## config.mk

```make
export PLATFORM = asap7
export DESIGN_NAME = wb_arbiter
export DESIGN_NICKNAME = d
export VERILOG_FILES = /design/src/rtl/wb_arbiter.sv
export SDC_FILE = /design/constraint.sdc
export NUM_CORES = 1
export LEC_CHECK = 0
export ABC_AREA = 1
export BUFFER_PORTS_ARGS = -buffer_cell BUFx2_ASAP7_75t_R
export CORE_UTILIZATION = 38
export CORNER = BC
export CTS_CLUSTER_SIZE = 25
export DETAILED_ROUTE_END_ITERATION = 8
export PLACE_DENSITY = 0.88
export SLEW_MARGIN = 25
export SYNTH_ARGS = -nofsm -noshare
export SYNTH_HDL_FRONTEND = slang
export SYNTH_SLANG_ARGS = --single-unit
```

## constraint.sdc

```tcl
# times in ps, capacitances in fF
create_clock -name clk -period 180 [get_ports clk]
set_input_delay 27 -clock clk [delete_from_list [all_inputs] [get_ports clk]]
set_output_delay 27 -clock clk [all_outputs]
set_load 2 [all_outputs]
```

## src/rtl/wb_arbiter.sv

```systemverilog
// wb_arbiter: register-file write-port arbiter (WB fixed priority, A/B round-robin) with starvation stall.
// Optional pending-write scoreboard enabled by WBARB_SCOREBOARD_EN.
module wb_arbiter #(
  parameter int DATA_W     = 32,
  parameter int ADDR_W     = 5,
  parameter int REG_NUM    = 32,
  parameter int STARVE_MAX = 4
) (
  input  logic              clk,
  input  logic              rst_n,
  input  logic              wb_valid_i,
  input  logic [ADDR_W-1:0] wb_addr_i,
  input  logic [DATA_W-1:0] wb_data_i,
  input  logic              a_valid_i,
  input  logic [ADDR_W-1:0] a_addr_i,
  input  logic [DATA_W-1:0] a_data_i,
  output logic              a_ready_o,
  input  logic              b_valid_i,
  input  logic [ADDR_W-1:0] b_addr_i,
  input  logic [DATA_W-1:0] b_data_i,
  output logic              b_ready_o,
  output logic              rf_we_o,
  output logic [ADDR_W-1:0] rf_waddr_o,
  output logic [DATA_W-1:0] rf_wdata_o,
  output logic              pipe_stall_o,
  input  logic              iss_valid_i,
  input  logic [ADDR_W-1:0] iss_addr_i,
  input  logic [ADDR_W-1:0] chk_addr1_i,
  input  logic [ADDR_W-1:0] chk_addr2_i,
  output logic              busy1_o,
  output logic              busy2_o
);
  typedef enum logic {NORMAL, STALL} state_e;
  state_e            state_q;
  logic [3:0]        cnt_q;
  logic [3:0]        cnt_inc;
  logic              rr_q;
  logic              wb_gnt, a_gnt, b_gnt, hs;
  logic [ADDR_W-1:0] hs_addr, win_addr;
  logic [DATA_W-1:0] hs_data;
  // Grants are masked while in reset so held requests are not handshaken.
  assign wb_gnt   = rst_n & wb_valid_i;
  assign a_gnt    = rst_n & ~wb_valid_i & a_valid_i & (~b_valid_i | ~rr_q);
  assign b_gnt    = rst_n & ~wb_valid_i & b_valid_i & ~a_gnt;
  assign hs       = a_gnt | b_gnt;
  assign hs_addr  = a_gnt ? a_addr_i : b_addr_i;
  assign hs_data  = a_gnt ? a_data_i : b_data_i;
  assign win_addr = wb_gnt ? wb_addr_i : hs ? hs_addr : '0;
  assign a_ready_o    = a_gnt;
  assign b_ready_o    = b_gnt;
  assign rf_waddr_o   = win_addr;
  assign rf_wdata_o   = wb_gnt ? wb_data_i : hs ? hs_data : '0;
  assign rf_we_o      = win_addr != '0;
  assign pipe_stall_o = state_q == STALL;
  assign cnt_inc      = cnt_q + 4'd1;
  always_ff @(posedge clk or negedge rst_n) begin
    if (!rst_n) begin
      state_q <= NORMAL;
      cnt_q   <= '0;
      rr_q    <= 1'b0;
    end else begin
      if (hs) rr_q <= a_gnt;
      case (state_q)
        NORMAL: begin
          if (hs || !(a_valid_i || b_valid_i)) cnt_q <= '0;
          else begin
            cnt_q <= cnt_inc;
            if (cnt_inc == 4'(STARVE_MAX)) state_q <= STALL;
          end
        end
        default: begin
          if (hs) begin
            state_q <= NORMAL;
            cnt_q   <= '0;
          end
        end
      endcase
    end
  end
`ifdef WBARB_SCOREBOARD_EN
  logic [REG_NUM-1:0] busy_q, busy_d;
  // Set after clear so a same-cycle issue to a committing register stays pending.
  always_comb begin
    busy_d = busy_q;
    if (hs) busy_d[hs_addr] = 1'b0;
    if (iss_valid_i && iss_addr_i != '0) busy_d[iss_addr_i] = 1'b1;
  end
  always_ff @(posedge clk or negedge rst_n) begin
    if (!rst_n) busy_q <= '0;
    else busy_q <= busy_d;
  end
  assign busy1_o = chk_addr1_i != '0 && busy_q[chk_addr1_i] && !(hs && hs_addr == chk_addr1_i);
  assign busy2_o = chk_addr2_i != '0 && busy_q[chk_addr2_i] && !(hs && hs_addr == chk_addr2_i);
`else
  localparam int unused_reg_num = REG_NUM;
  logic unused_iss;
  assign unused_iss = ^{iss_valid_i, iss_addr_i, chk_addr1_i, chk_addr2_i};
  assign busy1_o = 1'b0;
  assign busy2_o = 1'b0;
`endif
endmodule

```

## Word-level counts from Yosys, hierarchy flattened

Cells that the tools add are included.

- Equal/unequal tests: 2
- Add/sub/neg operators: 1
- Reduce and logical (&&, ||, !) cells: 4
- Bitwise gates (word level): 12
- Multiplexer cells: 13

Operators with widths:

| cell | count |
|---|---|
| $mux W32 | 3 |
| $mux W5 | 3 |
| $mux W4 | 3 |
| $and A1 B1 Y1 | 6 |
| $reduce_bool A5 Y1 | 1 |
| $add A4 B1 Y4 const B | 1 |
| $eq A4 B3 Y1 const B | 1 |
| $mux W1 | 4 |
| $not A1 Y1 | 4 |
| $logic_or A1 B1 Y1 | 2 |
| $ne A2 B1 Y1 const B | 1 |
| $or A1 B1 Y1 | 2 |
| $logic_not A1 Y1 | 1 |

- Output and inout bits: 43
- Bits of input ports: 132
- Register bits after elaboration: 6
- Logic and storage cells: 35

## Depth between registers and ports, before layout

Gate-level depths: netlist (run 1).

- Word-level depth: 10
- Mapped depth: 8
- Mapped depth without buffers: 8

## Worst setup path after synthesis (run 1)

OpenSTA, ideal clock, no wires.

- Kind: reg-to-output
- Start point: reg rr_q
- End point: out rf_we_o
- Required time: 153.0 ps
- Setup slack: -1.0 ps
- Path buffers: 1
- Data arrival time: 154.0 ps
- Cell stages (with the launch flop): 9
- Path through: DFFASRHQNx1 > INVx1 > AOI21x1 > NAND2x2 > BUFx6f > AOI21x1 > NAND2x2 > NOR2x1 > NAND3x1

- Cells in the longest elaborated chain, start to end: 9
- Elaborated cells on any way between the ends: 10
- Those cells by class: mux: 3; bitwise: 6; reduce/logical: 1

RTL lines:

| what | line | text |
|---|---|---|
| start: declaration | 37 | `logic rr_q;` |
| start signal: assignment | 62 | `if (hs) rr_q <= a_gnt;` |
| $not A1 Y1 (*) | 43 | `assign a_gnt = rst_n & ~wb_valid_i & a_valid_i & (~b_valid_i \| ~rr_q);` |
| $or A1 B1 Y1 (*) | 43 |  |
| $and A1 B1 Y1 (*) | 43 |  |
| $not A1 Y1 | 44 | `assign b_gnt = rst_n & ~wb_valid_i & b_valid_i & ~a_gnt;` |
| $and A1 B1 Y1 | 44 |  |
| $or A1 B1 Y1 | 45 | `assign hs = a_gnt \| b_gnt;` |
| $mux W5 (*) (2 in series) | 48 | `assign win_addr = wb_gnt ? wb_addr_i : hs ? hs_addr : '0;` |
| named net rf_waddr_o[3] | 23 | `output logic [ADDR_W-1:0] rf_waddr_o,` |
| $reduce_bool A5 Y1 (*) | 53 | `assign rf_we_o = win_addr != '0;` |
| end: declaration | 22 | `output logic rf_we_o,` |

Mark *: on every way through the listed nets, which the timed path passes. The rest lies on a longest branch.

## Final worst setup path (run 1)

- Start point: reg rr_q
- End point: out rf_we_o

- Cells in the longest elaborated chain, start to end: 9
- Elaborated cells on any way between the ends: 10
- Those cells by class: mux: 3; bitwise: 6; reduce/logical: 1

RTL lines:

| what | line |
|---|---|
| $not A1 Y1 (*) | 43 |
| $or A1 B1 Y1 (*) | 43 |
| $and A1 B1 Y1 (*) | 43 |
| $not A1 Y1 | 44 |
| $and A1 B1 Y1 | 44 |
| $or A1 B1 Y1 | 45 |
| $mux W5 (*) (2 in series) | 48 |
| $reduce_bool A5 Y1 (*) | 53 |

Mark *: on every way between the ends. The rest lies on a longest branch, timed or not.

==> flow_summary.ini, run 1 <==
[placement]
dpl_cell_area_um2 = 34.8
hpwl_um = 666
portBuffers = 156
place_congestion = 0.548

[pwr]
power.leakage_uw = 0.0238
ir_worst_vdd_uv = 2540
p_per_area_mw_per_mm2 = 12400

[finish]
fin_area_um2 = 37.1
fin_nets = 501
nFillCells = 302
diodes = 0
syn2layout_area_growth_pct = 78.1
drive_gt1_frac = 0.567

[drt]
ant_nets = 0
vias = 2714
drt-total-wl_um = 812
drcViolationCount = 0
avgRoutedWirePerCell_um = 1.93
dr.pass1.iters = 4
via_per_inst = 6.45
drtIter0Drc = 96

[clock_network]
cts_tree = done
ctsRootBufferMaster = BUFx2
clk_pin_slew_ps = 8
cts_buffer_depth = 2
holdBufCountCts = 0
clock_sinks = 6
h-tree-depth = 1
clock_latency_ps = 26
numCtsBuffers = 3

[floorplanning]
die_h_um = 9.40
die_area_um2 = 88.3
die-width_um = 9.40
ios = 175
core_um2 = 53.5
rows = 27
start_util = 0.389

[setup_path]
critical_path.cell_chain = INVx1 > AOI21x1 > BUFx3 > BUFx3 > AOI211x1 > OAI21x1 > NAND3x1 > BUFx3
start_kind = flop
critPathRequiredTime_ps = 153
cp-end-kind = output port
cp_top_family = buffers and inverters
path_max_fanout = 6
critPathKind = flop to output port
rr_startpoint = rr_q
r2r_slack_ps = 3
slowest_stage = DFFASRHQNx1
r2r-end = cnt_q[2]
cp_common_cell = BUFx3
max_stage_delay_ps = 38
critPathBufInv = 4
reg2reg_depth = 9
crit_arrival_ps = 182

[synth]
synth-simple-area-share = 0.434
yosysSeqAreaShare = 0.109
ys_seq_elements = 6
yosysWarningCount = 1
synth_xor_area_frac = 0.0231
yosysUniqueCellTypes = 24
synth_async_sr_flop_share = 1.00
syn_avg_cell_area_um2 = 0.108
syn_inst = 193
synth_compound_area_frac = 0.307
netlist_area_um2 = 20.8
synthFlopType = DFFASRHQNx1
synth_comb_area_leader = simple AND/OR/NAND/NOR gates
synthAdderAreaFrac = 0

[job]
max_cap_violations = 0

[sta]
min_period_over_period = 1.16
maxSlewHeadroom = 0.833
hold-worst-slack_ps = 12.5
rsz0062_at_grt = yes
clock.fmax_ghz = 4.80
fin_skew_ps = 0.958
fin_crit_ps = 209
setup_viol = 39
worst_slack_ps = -28.5
finalHoldViolCount = 0
maxSlewViolCount = 0
worst_pin_slew_ps = 53.4

[grt]
first_global_vias = 2601
grt.total_usage = 0.106
grt_max_degree = 30
grt_overflow = 0
grt_pass1_wl_um = 1220

[outcome]
status = finished with violations
violations = negative setup slack

[min_path]
worstHoldPathType = input port to asynchronous set/reset pin
placed cells by master, fill, tap and decap left out:
| cell | instances |
|---|---|
| BUFx2 | 125 |
| AO21x1 | 2 |
| DFFASRHQNx1 | 6 |
| AOI211x1 | 1 |
| AND3x1 | 69 |
| TIELOx1 | 2 |
| BUFx6f | 14 |
| OR2x2 | 1 |
| NAND3x1 | 2 |
| INVx3 | 1 |
| INVx2 | 1 |
| AND2x2 | 2 |
| AOI21x1 | 6 |
| TIEHIx1 | 6 |
| NOR2x1 | 11 |
| BUFx12f | 2 |
| OAI21x1 | 2 |
| OAI22x1 | 3 |
| XOR2x2 | 1 |
| BUFx3 | 51 |
| NAND2x1 | 4 |
| AO221x1 | 32 |
| AND4x1 | 1 |
| INVx1 | 12 |
| XNOR2x2 | 2 |
| NAND2x2 | 8 |
synthesized netlist by cell type, types with 2 or more instances:
cell	n	area [um^2]
NAND2x1	7	0.612
OAI22x1	3	0.437
INVx1	13	0.569
DFFASRHQNx1	6	2.27
AO21x1	2	0.175
AO221x1	32	4.67
AND3x1	69	6.04
BUFx6f	2	0.292
BUFx2	21	1.53
NOR2x1	11	0.962
OAI21x1	2	0.233
NAND3x1	2	0.321
AOI21x1	6	0.700
NAND2x2	5	0.729
AND2x2	2	0.175
XNOR2x2	2	0.321
sequential cells by signal (all words and copies together) (netlist names):
| name | cells |
|---|---|
| cnt_q | 4 |
| rr_q | 1 |
| pipe_stall_o | 1 |
cells by family after synthesis:
| logic type | after synthesis |
|---|---|
| flip-flops | 6 |
| XOR/XNOR | 3 |
| other | 2 |
| buffers and inverters | 38 |
| AND/OR/NAND/NOR | 98 |
| AO/OA/AOI/OAI | 46 |
routing by layer:
metal  share of wire  GRT usage  routed length [um]  up-vias
M7                 0          0                   0        -
M6                 0          0                   0        0
M5             0.092     0.0570                  75        0
M4              0.15     0.0368                 123       83
M3              0.46      0.218                 377      256
M2              0.29      0.206                 237     1309
M1                 -          -                   -     1066
repair_timing:
action,4_1_cts,5_1_grt
resized for setup,50,7
pin swaps,1,2
setup buffers,3,0
gates cloned,2,2
endpoints found under the setup margin,39,43
cell type report:
class	count	area, um^2	area share
clock buffers	3	0.219	0.00590
inverters	14	0.656	0.0177
multi-input cells	147	16.1	0.434
flip-flops and latches	6	2.27	0.0614
well taps	54	1.57	0.0425
tie cells	8	0.350	0.00944
repair buffers	189	15.9	0.430
worst max-delay path by stage:
stage	from	to	slack (ps)	cells past startpoint
detailed placement	wb_valid_i	rf_wdata_o[25]	-13	8
global route	rr_q	rf_we_o	-36	9
finish	rr_q	rf_we_o	-29	8
floorplan	rr_q	rf_we_o	-1	8
CTS	rr_q	rf_we_o	-28	9
global placement	wb_valid_i	rf_wdata_o[28]	-11	8
report_power, final:
part | internal (uW) | switching, uW | leakage (uW)
Sequential | 68.8 | 23.8 | 0.000658
Clock | 22.0 | 16.6 | 0.000130
Combinational | 182 | 148 | 0.0230
Total | 273 | 188 | 0.0238
through the flow:
stage                     cells  TNS [ps]  setup slack (ps)  total power [uW]   util
after floorplan             199    -0.954            -0.954               276      -
after global placement      411      -308             -11.3               388  0.651
after detailed placement    411      -343             -12.8               393  0.651
after CTS                   419      -826             -28.4               453  0.681
after global routing        421     -1110             -36.0               475  0.692
final                       421      -865             -28.5               461  0.692
worst reg2reg max path: cells and delay by family (launching register included):
kind	cells	stage delay, ps
AO/OA/AOI/OAI	2	26
buffers and inverters	4	60
flip-flops	1	38
AND/OR/NAND/NOR	3	38
Note: power is estimated with default switching activity, not from simulation.
==> run 2, diff against run 1 <==
--- a/config.mk
+++ b/config.mk
@@ -5,13 +5,13 @@
 export SDC_FILE = /design/constraint.sdc
 export NUM_CORES = 1
 export LEC_CHECK = 0
-export ABC_AREA = 1
 export BUFFER_PORTS_ARGS = -buffer_cell BUFx2_ASAP7_75t_R
-export CORE_UTILIZATION = 38
+export CORE_MARGIN = 1
+export CORE_UTILIZATION = 30
 export CORNER = BC
 export CTS_CLUSTER_SIZE = 25
 export DETAILED_ROUTE_END_ITERATION = 8
-export PLACE_DENSITY = 0.88
+export PLACE_DENSITY = 0.86
 export SLEW_MARGIN = 25
 export SYNTH_ARGS = -nofsm -noshare
 export SYNTH_HDL_FRONTEND = slang
==> flow_summary.ini, run 2 <==
[setup_path]
r2r_slack_ps = 35
cp_top_family = simple AND/OR/NAND/NOR gates
max_stage_delay_ps = 46
start_kind = flop
critPathRequiredTime_ps = 153
reg2reg_depth = 5
critPathKind = flop to output port
cp-end-kind = output port
critPathBufInv = 1
rr_startpoint = rr_q
path_max_fanout = 5
cp_common_cell = OR4x1
crit_arrival_ps = 190
critical_path.cell_chain = NAND2x1 > AND4x2 > AO32x1 > OR4x1 > OR4x1 > BUFx3
r2r-end = rr_q
slowest_stage = DFFASRHQNx1

[drt]
drt-total-wl_um = 681
avgRoutedWirePerCell_um = 2.09
drcViolationCount = 0
drtIter0Drc = 65
ant_nets = 0
vias = 2179
dr.pass1.iters = 4
via_per_inst = 6.68

[outcome]
status = finished with violations
violations = negative setup slack

[grt]
grt_max_degree = 15
first_global_vias = 2136
grt_overflow = 0
grt.total_usage = 0.107
grt_pass1_wl_um = 1020

[floorplanning]
core_um2 = 42.7
die-width_um = 8.64
start_util = 0.310
die_h_um = 8.64
die_area_um2 = 74.7
ios = 175
rows = 24

[synth]
syn_avg_cell_area_um2 = 0.129
yosysSeqAreaShare = 0.172
netlist_area_um2 = 13.2
syn_inst = 103
post_synth_main_area_contributors = AO222x2, DFFASRHQNx1, AO21x1
synth_async_sr_flop_share = 1.00
yosys.area.top_type = AO222x2
synthFlopType = DFFASRHQNx1
ys_seq_elements = 6
yosysUniqueCellTypes = 22
netlist_top_cells_count = AO222x2, BUFx2, AO21x1, INVx1
synth_top_cell_area_share = 0.423
yosysWarningCount = 1
yosysMostFrequentCell = AO222x2

[finish]
fin_nets = 412
regMostFlops = cnt_q
nFillCells = 228
diodes = 0
stdcell_count = 326
largest_register_ffs = 4
syn2layout_area_growth_pct = 118
final_common_cell = BUFx2
fin_util = 0.675
drive_gt1_frac = 0.813
layout_common_cells = BUFx2, BUFx3, AO222x2, BUFx6f, AO21x1
fin_area_um2 = 28.8

[placement]
place_congestion = 0.623
portBuffers = 156
dpl.cell_count = 313
hpwl_um = 556
dpl_cell_area_um2 = 26.6

[min_path]
worstHoldPathType = input port to asynchronous set/reset pin

[clock_network]
cts_tree = done
clock_sinks = 6
ctsRootBufferMaster = BUFx2
numCtsBuffers = 3
h-tree-depth = 1
clock_latency_ps = 26
clk_pin_slew_ps = 9
cts_buffer_depth = 2

[pwr]
finalPower_uw = 390
power.leakage_uw = 0.0181
p_per_area_mw_per_mm2 = 13500
ir_worst_vdd_uv = 2220

[sta]
maxSlewViolCount = 0
fin_skew_ps = 1.03
min_period_over_period = 1.20
worst_pin_slew_ps = 32.5
maxSlewHeadroom = 0.898
setup_viol = 39
worst_slack_ps = -36.8
clock.fmax_ghz = 4.61
rsz0062_at_grt = yes
finalHoldViolCount = 0
fin_crit_ps = 217

[job]
max_cap_violations = 0
run 2: cell types whose count changed after synthesis, moves of 6 or more:
cell	change
NOR2x1	-10
AO222x2	+32
NAND2x1	-6
BUFx2	-10
AND3x1	-63
AO21x1	+8
AO221x1	-32
run 2: area by class of cell:
type / instances / area, um^2 / share of cell area
clock buffer: 3 / 0.219 / 0.00759
inverter: 10 / 0.452 / 0.0157
multi-input combinational: 75 / 9.80 / 0.340
sequential: 6 / 2.27 / 0.0790
tap: 48 / 1.40 / 0.0486
tie: 8 / 0.350 / 0.0122
timing repair buffer: 176 / 14.3 / 0.497
run 2: timing repair:
| action | in CTS | in global routing |
|---|---|---|
| gates resized for setup | 56 | 2 |
| pin swaps | 28 | 3 |
| cloned | 8 | 0 |
| setup buffers | 2 | 1 |
| hold buffers | 0 | 0 |
| endpoints found under the setup margin | 40 | 40 |
run 2: layer usage:
metal / routed length [um] / track usage / vias up
M3: 272 / 0.190 / 241
M6: 0 / 0 / 0
M7: 0 / 0 / -
M5: 83 / 0.0764 / 0
M1: - / - / 804
M2: 228 / 0.229 / 1051
M4: 96 / 0.0332 / 83
run 2: kinds of logic after synthesis:
| family | after synthesis | share of synthesized area |
|---|---|---|
| and+or+nand+nor | 22 | 0.151 |
| other | 2 | 0.00661 |
| buffers and inverters | 22 | 0.106 |
| DFF | 6 | 0.172 |
| AOI/OAI and AO/OA | 51 | 0.565 |
run 2: worst register-to-register path, stage delays in order (launching register included):
cell and delay, ps:
DFFASRHQNx1 46, OA21x2 26, AND2x4 22, BUFx6f 15
BUFx3 12, AO21x1 11
run 2: power breakdown:
| part | internal [uW] | switching, uW |
|---|---|---|
| sequential | 64.1 | 19.3 |
| combinational | 162 | 106 |
| clock | 22.1 | 16.6 |
| total | 249 | 141 |
run 2: how the worst max path moves through the flow:
stage	from	endpoint	slack, ps	cells past startpoint
5_1_grt	rr_q	rf_we_o	-42	6
6_report	rr_q	rf_we_o	-37	6
2_1_floorplan	rr_q	rf_we_o	-1	6
3_3_place_gp	rr_q	rf_we_o	-11	6
3_5_place_dp	rr_q	rf_we_o	-12	6
4_1_cts	rr_q	rf_we_o	-36	6
run 2: through the flow:
| stage | setup WS [ps] | hold WS [ps] | setup TNS (ps) |
|---|---|---|---|
| after CTS | -35.8 | 13.9 | -1059 |
| after floorplan | -1.18 | 10.1 | -1.18 |
| after global placement | -11.3 | 43.4 | -128 |
| final | -36.8 | 14.0 | -1034 |
| after detailed placement | -11.6 | 43.7 | -147 |
| after global routing | -42.2 | 14.7 | -1228 |
==> run 3, diff against run 2 <==
--- a/config.mk
+++ b/config.mk
@@ -7,11 +7,11 @@
 export LEC_CHECK = 0
 export BUFFER_PORTS_ARGS = -buffer_cell BUFx2_ASAP7_75t_R
 export CORE_MARGIN = 1
-export CORE_UTILIZATION = 30
+export CORE_UTILIZATION = 32
 export CORNER = BC
 export CTS_CLUSTER_SIZE = 25
 export DETAILED_ROUTE_END_ITERATION = 8
-export PLACE_DENSITY = 0.86
+export PLACE_DENSITY = 0.91
 export SLEW_MARGIN = 25
 export SYNTH_ARGS = -nofsm -noshare
 export SYNTH_HDL_FRONTEND = slang
==> constraint.sdc (replaced) <==
# times in ps, capacitances in fF
create_clock -name clk -period 280 [get_ports clk]
set_input_delay 42 -clock clk [delete_from_list [all_inputs] [get_ports clk]]
set_output_delay 42 -clock clk [all_outputs]
set_load 2 [all_outputs]
==> flow_summary.ini, run 3 (same netlist as run 2, synthesis figures left out) <==
[clock_network]
cts_buffer_depth = 2
post_cts.repair.setup_buffers = 0
h-tree-depth = 1
clk_pin_slew_ps = 9
clock_latency_ps = 26
cts_resized = 0
ctsRootBufferMaster = BUFx2
holdBufCountCts = 0
clock_sinks = 6
cts_tree = done
numCtsBuffers = 3

[finish]
fin_nets = 393
layout_common_cells = BUFx2, AO222x2, AO21x1, INVx1
drive_gt1_frac = 0.799
seqCellArea_um2 = 2.27
fin_area_um2 = 25.8
multi_input_area_um2 = 9.48
final_common_cell = BUFx2
diodes = 0
fin_util = 0.652
nFillCells = 227
regMostFlops = cnt_q
syn2layout_area_growth_pct = 94.9
largest_register_ffs = 4

[setup_path]
critPathKind = flop to output port
crit_start = rr_q
rr_startpoint = rr_q
critPathRequiredTime_ps = 238
cp-end-kind = output port
path_max_fanout = 26
start_kind = flop
crit_arrival_ps = 213

[sta]
min_period_over_period = 0.910
clock.fmax_ghz = 3.93
maxSlewHeadroom = 0.721
setup_tns_ps = 0
setup_viol = 0
fin_crit_ps = 255
worst_pin_slew_ps = 89.2
maxSlewViolCount = 0
finalHoldViolCount = 0
fin_skew_ps = 1.14
rsz0062_at_grt = no

[pwr]
ir_worst_vdd_uv = 3330
p_per_area_mw_per_mm2 = 9110
p_int_uw = 147
netSwitchingPower_uw = 88.6
finalPower_uw = 235
combPwrFrac = 0.663
p_clk_frac = 0.109
power.leakage_uw = 0.0146
pwr-share-seq = 0.228
switching_share = 0.377

[placement]
portBuffers = 156
dpl_cell_area_um2 = 25.6
place_congestion = 0.588
hpwl_um = 563

[min_path]
worstHoldPathType = input port to asynchronous set/reset pin

[job]
max_cap_violations = 0

[floorplanning]
die_h_um = 8.43
rows = 23
ios = 175
die-width_um = 8.43
die_area_um2 = 71.1
start_util = 0.335
core_um2 = 39.6

[grt]
grt_max_degree = 34
first_global_vias = 1964
grt_pass1_wl_um = 918
grt_overflow = 0
grt.total_usage = 0.104

[drt]
ant_nets = 0
via_per_inst = 6.88
vias = 2097
avgRoutedWirePerCell_um = 2.12
drt-total-wl_um = 646
drcViolationCount = 0
drtIter0Drc = 76
dr.pass1.iters = 4

[outcome]
status = finished clean
[run 3: cell count changes in the layout (fill, tap and decap cells not counted), sizes merged]
cell,delta
AND2,-1
BUF,-17
AND4,-1
[run 3: power groups by stage]
stage	combinational, uW	clock [uW]	sequential [uW]
6_report	156	25.6	53.6
5_1_grt	161	27.5	54.1
4_1_cts	156	26.0	53.6
3_5_place_dp	156	0	54.1
3_3_place_gp	154	0	53.7
2_1_floorplan	91.0	0	52.6
[run 3: metal layers]
layer / GRT usage / vias up / routed length (um)
M5: 0.0762 / 0 / 79
M3: 0.190 / 238 / 264
M1: - / 762 / -
M6: 0 / 0 / 0
M4: 0.0492 / 81 / 114
M7: 0 / - / 0
M2: 0.202 / 1016 / 187
[run 3: metrics by stage]
stage          std cells  hold WS (ps)  setup slack [ps]
3_5_place_dp         302          49.7              41.0
4_1_cts              305          30.3              30.6
6_report             305          30.0              25.3
5_1_grt              305          29.9              23.4
2_1_floorplan        109          25.1              79.7
3_3_place_gp         302          49.4              41.9
[run 3: final timing paths]
| path | slack, ps | cells after the start | endpoint |
|---|---|---|---|
| setup / recovery | 25 | 5 | rf_wdata_o[29] |
| hold / removal | 30 | 2 | cnt_q[1] |
| setup reg to reg | 143 | 3 | rr_q |
| hold reg to reg | 50 | 1 | pipe_stall_o |
| max in group asynchronous | 236 | 2 | cnt_q[2] |
| min in group clk | 50 | 1 | pipe_stall_o |
[run 3: final cells by class]
| type | count | share of cell area |
|---|---|---|
| Inverter | 10 | 0.0175 |
| Tie cell | 8 | 0.0136 |
| Sequential cell | 6 | 0.0881 |
| Timing Repair Buffer | 159 | 0.453 |
| Tap cell | 46 | 0.0520 |
| Clock buffer | 3 | 0.00847 |
| Multi-Input combinational cell | 73 | 0.367 |
[run 3: worst max-delay path, stage by stage, from the launching register on]
cell and delay (ps):
DFFASRHQNx1 46, NAND2x1 13, AND4x2 40, BUFx3 33, AO222x2 29, BUFx2 15
